$ cat config.mk
export PLATFORM = ihp-sg13g2
export DESIGN_NAME = if_fetch_pc
export DESIGN_NICKNAME = d
export VERILOG_FILES = /design/src/rtl/if_fetch_pc.sv
export SDC_FILE = /design/constraint.sdc
export NUM_CORES = 1
export LEC_CHECK = 0
export ABC_CLOCK_PERIOD_IN_PS = 1150
export BUFFER_PORTS_ARGS = -buffer_cell sg13g2_buf_2
export CORE_MARGIN = 20
export CORE_UTILIZATION = 49
export CTS_BUF_LIST = sg13g2_buf_8 sg13g2_buf_16
export DETAILED_ROUTE_END_ITERATION = 6
export GPL_ROUTABILITY_DRIVEN = 0
export GPL_TIMING_DRIVEN = 0
export HOLD_SLACK_MARGIN = 0.05
export PLACE_DENSITY = 0.79
export SYNTH_ARGS = -nofsm -noshare
export SYNTH_HDL_FRONTEND = slang
export SYNTH_SLANG_ARGS = --single-unit
$ cat constraint.sdc
create_clock -name clk -period 1.15 [get_ports clk]
set_input_delay 0.23 -clock clk [delete_from_list [all_inputs] [get_ports clk]]
set_output_delay 0.23 -clock clk [all_outputs]
set_load 0.01 [all_outputs]
$ cat src/rtl/if_fetch_pc.sv
// Fetch PC stage: next-PC select, stall hold, 1-cycle imem realignment; optional flush via IF_REDIRECT_FLUSH_EN.
// Latency: pc in cycle N -> instr/instr_pc in cycle N+1.
// Backpressure: stall freezes pc and the instr/instr_pc/instr_valid triple; redirects during stall are queued.
module if_fetch_pc #(
    parameter logic [31:0] RESET_PC = 32'h4000_0000,
    parameter logic [31:0] NOP      = 32'h0000_0000
) (
    input  logic        clk,
    input  logic        reset,
    input  logic        stall,
    input  logic        redirect_valid,
    input  logic [31:0] redirect_target,
    input  logic        if_sel,
    input  logic [31:0] ic_dout,
    input  logic [31:0] bios_dout,
    output logic [31:0] pc,
    output logic        stall_reg,
    output logic [31:0] instr,
    output logic [31:0] instr_pc,
    output logic        instr_valid
);

    logic [31:0] pc_nxt;
    logic [31:0] tgt_aligned;
    logic [31:0] pend_tgt;
    logic        pend_vld;
    logic [31:0] pc_q;
    logic        sel_q;
    logic        fetched_q;
    logic        kill_q;
    logic [31:0] hold;
    logic [31:0] raw;

    assign tgt_aligned = redirect_target & 32'hFFFF_FFFC;

    always_comb begin
        pc_nxt = pc + 32'd4;
        if (stall) begin
            pc_nxt = pc;
        end else if (redirect_valid) begin
            pc_nxt = tgt_aligned;
        end else if (pend_vld) begin
            pc_nxt = pend_tgt;
        end
    end

    always_ff @(posedge clk) begin
        if (reset) begin
            pc        <= RESET_PC;
            stall_reg <= 1'b0;
            pend_vld  <= 1'b0;
            pend_tgt  <= 32'h0;
            pc_q      <= 32'h0;
            sel_q     <= 1'b0;
            fetched_q <= 1'b0;
            hold      <= NOP;
        end else begin
            pc        <= pc_nxt;
            stall_reg <= stall;
            // A redirect seen while stalled is remembered; the latest one wins.
            if (stall) begin
                if (redirect_valid) begin
                    pend_vld <= 1'b1;
                    pend_tgt <= tgt_aligned;
                end
            end else begin
                pend_vld  <= 1'b0;
                pc_q      <= pc;
                sel_q     <= if_sel;
                fetched_q <= 1'b1;
            end
            // Memory data moves on once the address is held, so capture it on stall entry.
            if (stall && !stall_reg) begin
                hold <= raw;
            end
        end
    end

`ifdef IF_REDIRECT_FLUSH_EN
    logic redirect_apply;
    assign redirect_apply = ~stall & (redirect_valid | pend_vld);

    always_ff @(posedge clk) begin
        if (reset) begin
            kill_q <= 1'b0;
        end else if (!stall) begin
            kill_q <= redirect_apply;
        end
    end
`else
    assign kill_q = 1'b0;
`endif

    assign raw         = sel_q ? bios_dout : ic_dout;
    assign instr_pc    = pc_q;
    assign instr_valid = fetched_q & ~kill_q;

    always_comb begin
        instr = NOP;
        if (instr_valid) begin
            instr = stall_reg ? hold : raw;
        end
    end

endmodule

==> impl_results.rst <==
.. list-table::
   :header-rows: 1

   * - Metric
     - Value
   * - Result of the run
     - complete, but fails checks
   * - Violations in the final reports
     - max-fanout violations, negative setup slack
   * - Maximum number of pins on one net before global-route repair
     - 17
   * - Ordered cell list for the critical path
     - buf_8 -> buf_16 -> buf_16 -> buf_16 -> buf_1 -> nor2b_2 -> a21oi_2 -> nor2_2 -> a21oi_2 -> nor2_1 -> buf_2
   * - # setup viols final
     - 56
   * - Antenna diode count
     - 0
   * - Initial cell density of the core
     - 50.18%
   * - IO buf count
     - 190
   * - TritonCTS clock tree
     - built
   * - Num Clock Sinks
     - 126
   * - First-pass GRT wire length
     - 60.85 mm
   * - Category of the most critical setup path
     - register to primary output
   * - Worst-case hold slack
     - 0.07583 ns
   * - Filler-free cell count of the finished design
     - 1,459
   * - Element type at the critical path start
     - register
   * - DR WL/cell
     - 31.13 um
   * - R2R depth
     - 9
   * - Endpoint arrival time on the critical path
     - 1.37 ns
   * - Smallest setup slack after layout
     - -0.4450 ns
   * - Flip-flop count of the largest register after layout
     - 32
   * - Tapcells inserted
     - 0
   * - I/O pin total
     - slightly below 200
   * - Wire length reported by the detailed router
     - 45.42 mm
   * - Sequential-to-total area share from yosys stat
     - 47.90%
   * - Die Ht
     - 202.2 um
   * - Placed cell count
     - ~1,300
   * - Initial DRC count
     - ~850
   * - Most common cell type on the critical path
     - sg13g2_buf_16
   * - Minimum clock period
     - about 1.6 ns
   * - Type of the worst min-delay path
     - input pin to register
   * - Layout net count
     - 1,557
   * - Length of the first detailed-routing pass in iterations
     - 5
   * - Overall track demand over capacity in global routing
     - 13.09%
   * - Global route total overflow
     - 0
   * - Fraction of synthesized cell area taken by the top area cell type
     - 47.90%
   * - Final-report hold violation count
     - 0
   * - Ys Warns
     - 1
   * - Transition at the pin with the smallest max-transition slack
     - 0.3113 ns
   * - Rel. slew slack
     - ~88%
   * - Post-synth top cells
     - sg13g2_nand2_1, sg13g2_a21oi_1, sg13g2_dfrbpq_1
   * - H-tree Lvls
     - 5
   * - Synthesized instance count
     - 911
   * - Max frequency
     - 626.9 MHz
   * - Number of antenna violations at the first check in global routing
     - 0
   * - Clock transition at path regs
     - 0.02 ns
   * - Fraction of final layout cells with drive strength greater than 1
     - approximately a third
   * - Delay of the slowest critical-path stage
     - 0.19 ns
   * - HPWL after DPL
     - 28.96 mm
   * - Synth unique cells
     - 31
   * - Layout overhead on the synthesized area
     - 58.60%
   * - Pins over their slew limit
     - 0
   * - Vias per inst
     - 6.277
   * - Post-synthesis cell area
     - 12,890 um2
   * - Most used flip-flop cell after synthesis
     - sg13g2_dfrbpq_1
   * - Synth top area cells
     - sg13g2_dfrbpq_1, sg13g2_a21oi_1, sg13g2_nand2_1
   * - Maximum fanout along the worst path
     - 8
   * - Power per Cell Area
     - 677.0 nW/um2
   * - Worst Skew
     - 0.01553 ns
   * - Via count
     - slightly above 9,000
   * - CTS buffer count
     - 49
   * - Slowest stage cell on the critical path
     - sg13g2_dfrbpq_2
   * - Endpoint of the worst register-to-register path
     - pc[31]$_SDFFE_PP0N_
   * - Post-route antenna net violation count
     - 0
   * - Std-Cell Core Area
     - 25,680 um2
   * - Library cell with the largest summed area after synthesis
     - sg13g2_dfrbpq_1
   * - Max-fanout violation count
     - 1
   * - Cell with the most instances after synthesis
     - sg13g2_nand2_1
   * - R2R setup slack
     - -0.40 ns
   * - Endpoint kind of the worst setup timing path
     - primary output
   * - Worst Hold End
     - pend_tgt[21]$_SDFFE_PP0P_
   * - Part of the cycle the worst path needs
     - 138.7%
   * - Buffer levels on the longest clock path
     - 3
   * - Vias in the first global route
     - between 8,000 and 9,000
   * - Peak ir drop on the vdd network
     - 18.00 mV
   * - Synth Register Bits
     - 126
   * - Leak pwr
     - 0.5344 uW
   * - Setup repair after global routing missed its margin
     - true
   * - CP Data Required Time
     - 0.92 ns
   * - Die Width
     - 202.2 um
   * - Die area
     - 40,870 um2
   * - Clock network latency to the later pin of the worst-skew pair
     - 0.38 ns
   * - Worst Hold Path Cells
     - 3
   * - Max-capacitance violation count
     - 0
   * - Synthesized area per cell
     - 14.14 um2
   * - DRC viols
     - 0
   * - Beginning of the worst register-to-register path
     - pc[16]$_SDFFE_PP0N_
   * - Worst Min Path Start
     - redirect_target[21]
   * - Site Rows
     - 42
   * - Clock root buffer
     - sg13g2_buf_8
   * - Register containing the most flip-flops in the final layout
     - hold
==> metal layers <==
metal	wire [um]	track usage [%]	vias to the layer above
Metal1	-	-	4164
Metal2	22400	34.22	4290
Metal3	17840	18.62	690
Metal4	5106	1.528	14
Metal5	80	0	-
==> logic make-up after synthesis <==
family / Yosys count / share of synthesized area (%)
DFF: 126 / 47.90
muxes: 2 / 0.2816
buffers and inverters: 105 / 6.069
AOI/OAI and AO/OA: 268 / 20.23
other: 2 / 0.1127
xor gates and xnor gates: 1 / 0.1127
and+or+nand+nor: 407 / 25.29
==> cell type report <==
type	count	area, um2
clock buffer	49	1504
sequential	126	6203
clock inverter	5	27.22
multi-input combinational	678	6555
timing repair buffer	372	4206
inverter	19	105.2
tie	130	943.5
buffer	80	892.7
fill	940	5244
==> through the flow <==
| step | setup slack (ns) | instance area (um2) | setup TNS (ns) | total power, uW | util, % |
|---|---|---|---|---|---|
| floorplan | -0.06364 | 13840 | -0.1894 | 6942 | - |
| global placement | -0.3433 | 15560 | -31.67 | 7381 | 60.60 |
| detailed placement | -0.6634 | 16080 | -60.32 | 7475 | 62.63 |
| CTS | -0.3389 | 19560 | -14.82 | 13530 | 76.16 |
| global route | -0.5265 | 20440 | -20.06 | 14200 | 79.58 |
| finish | -0.4450 | 20440 | -16.52 | 13840 | 79.58 |
==> worst max-delay path by stage <==
stage | cells past startpoint | slack, ns | end | start
global route | 11 | -0.53 | instr[21] | sel_q$_SDFFE_PP0N_
global placement | 6 | -0.34 | instr_pc[28]$_SDFFE_PP0N_ | stall
CTS | 10 | -0.34 | instr[12] | sel_q$_SDFFE_PP0N_
floorplan | 8 | -0.06 | pc[24]$_SDFFE_PP0N_ | pc[3]$_SDFFE_PP0N_
detailed placement | 9 | -0.66 | instr_pc[28]$_SDFFE_PP0N_ | stall
finish | 11 | -0.45 | instr[19] | sel_q$_SDFFE_PP0N_
==> where the power goes <==
part	total [uW]	internal [uW]	switching [uW]
logic	1630	722	912
registers	6340	6210	127
clock network	5860	4130	1730
total	13800	11100	2770
==> worst max-delay path, delay by kind of cell, from the launching register on <==
family          cells  cell delay (ns)
compound gates      2             0.10
buf+inv             6             0.48
simple gates        3             0.22
flops               1             0.19
==> cell usage in the layout (no fill, tap or decap), drive strengths merged, types with 21 or more instances in the layout <==
cell type,instances
a21oi,151
a22oi,21
buf,472
dfrbpq,126
dlygate4sd3,29
inv,24
nand2,178
nor2,123
nor2b,36
o21ai,65
tiehi,126
==> repair_timing <==
item	in CTS	in global routing
hold endpoints to repair	27	2
endpoints found under the setup margin	118	133
pin swaps	28	59
setup buffers	49	44
gates resized for setup	205	137
hold buffers	27	2
gates cloned	0	0
Note: power is estimated with default switching activity, not from simulation.
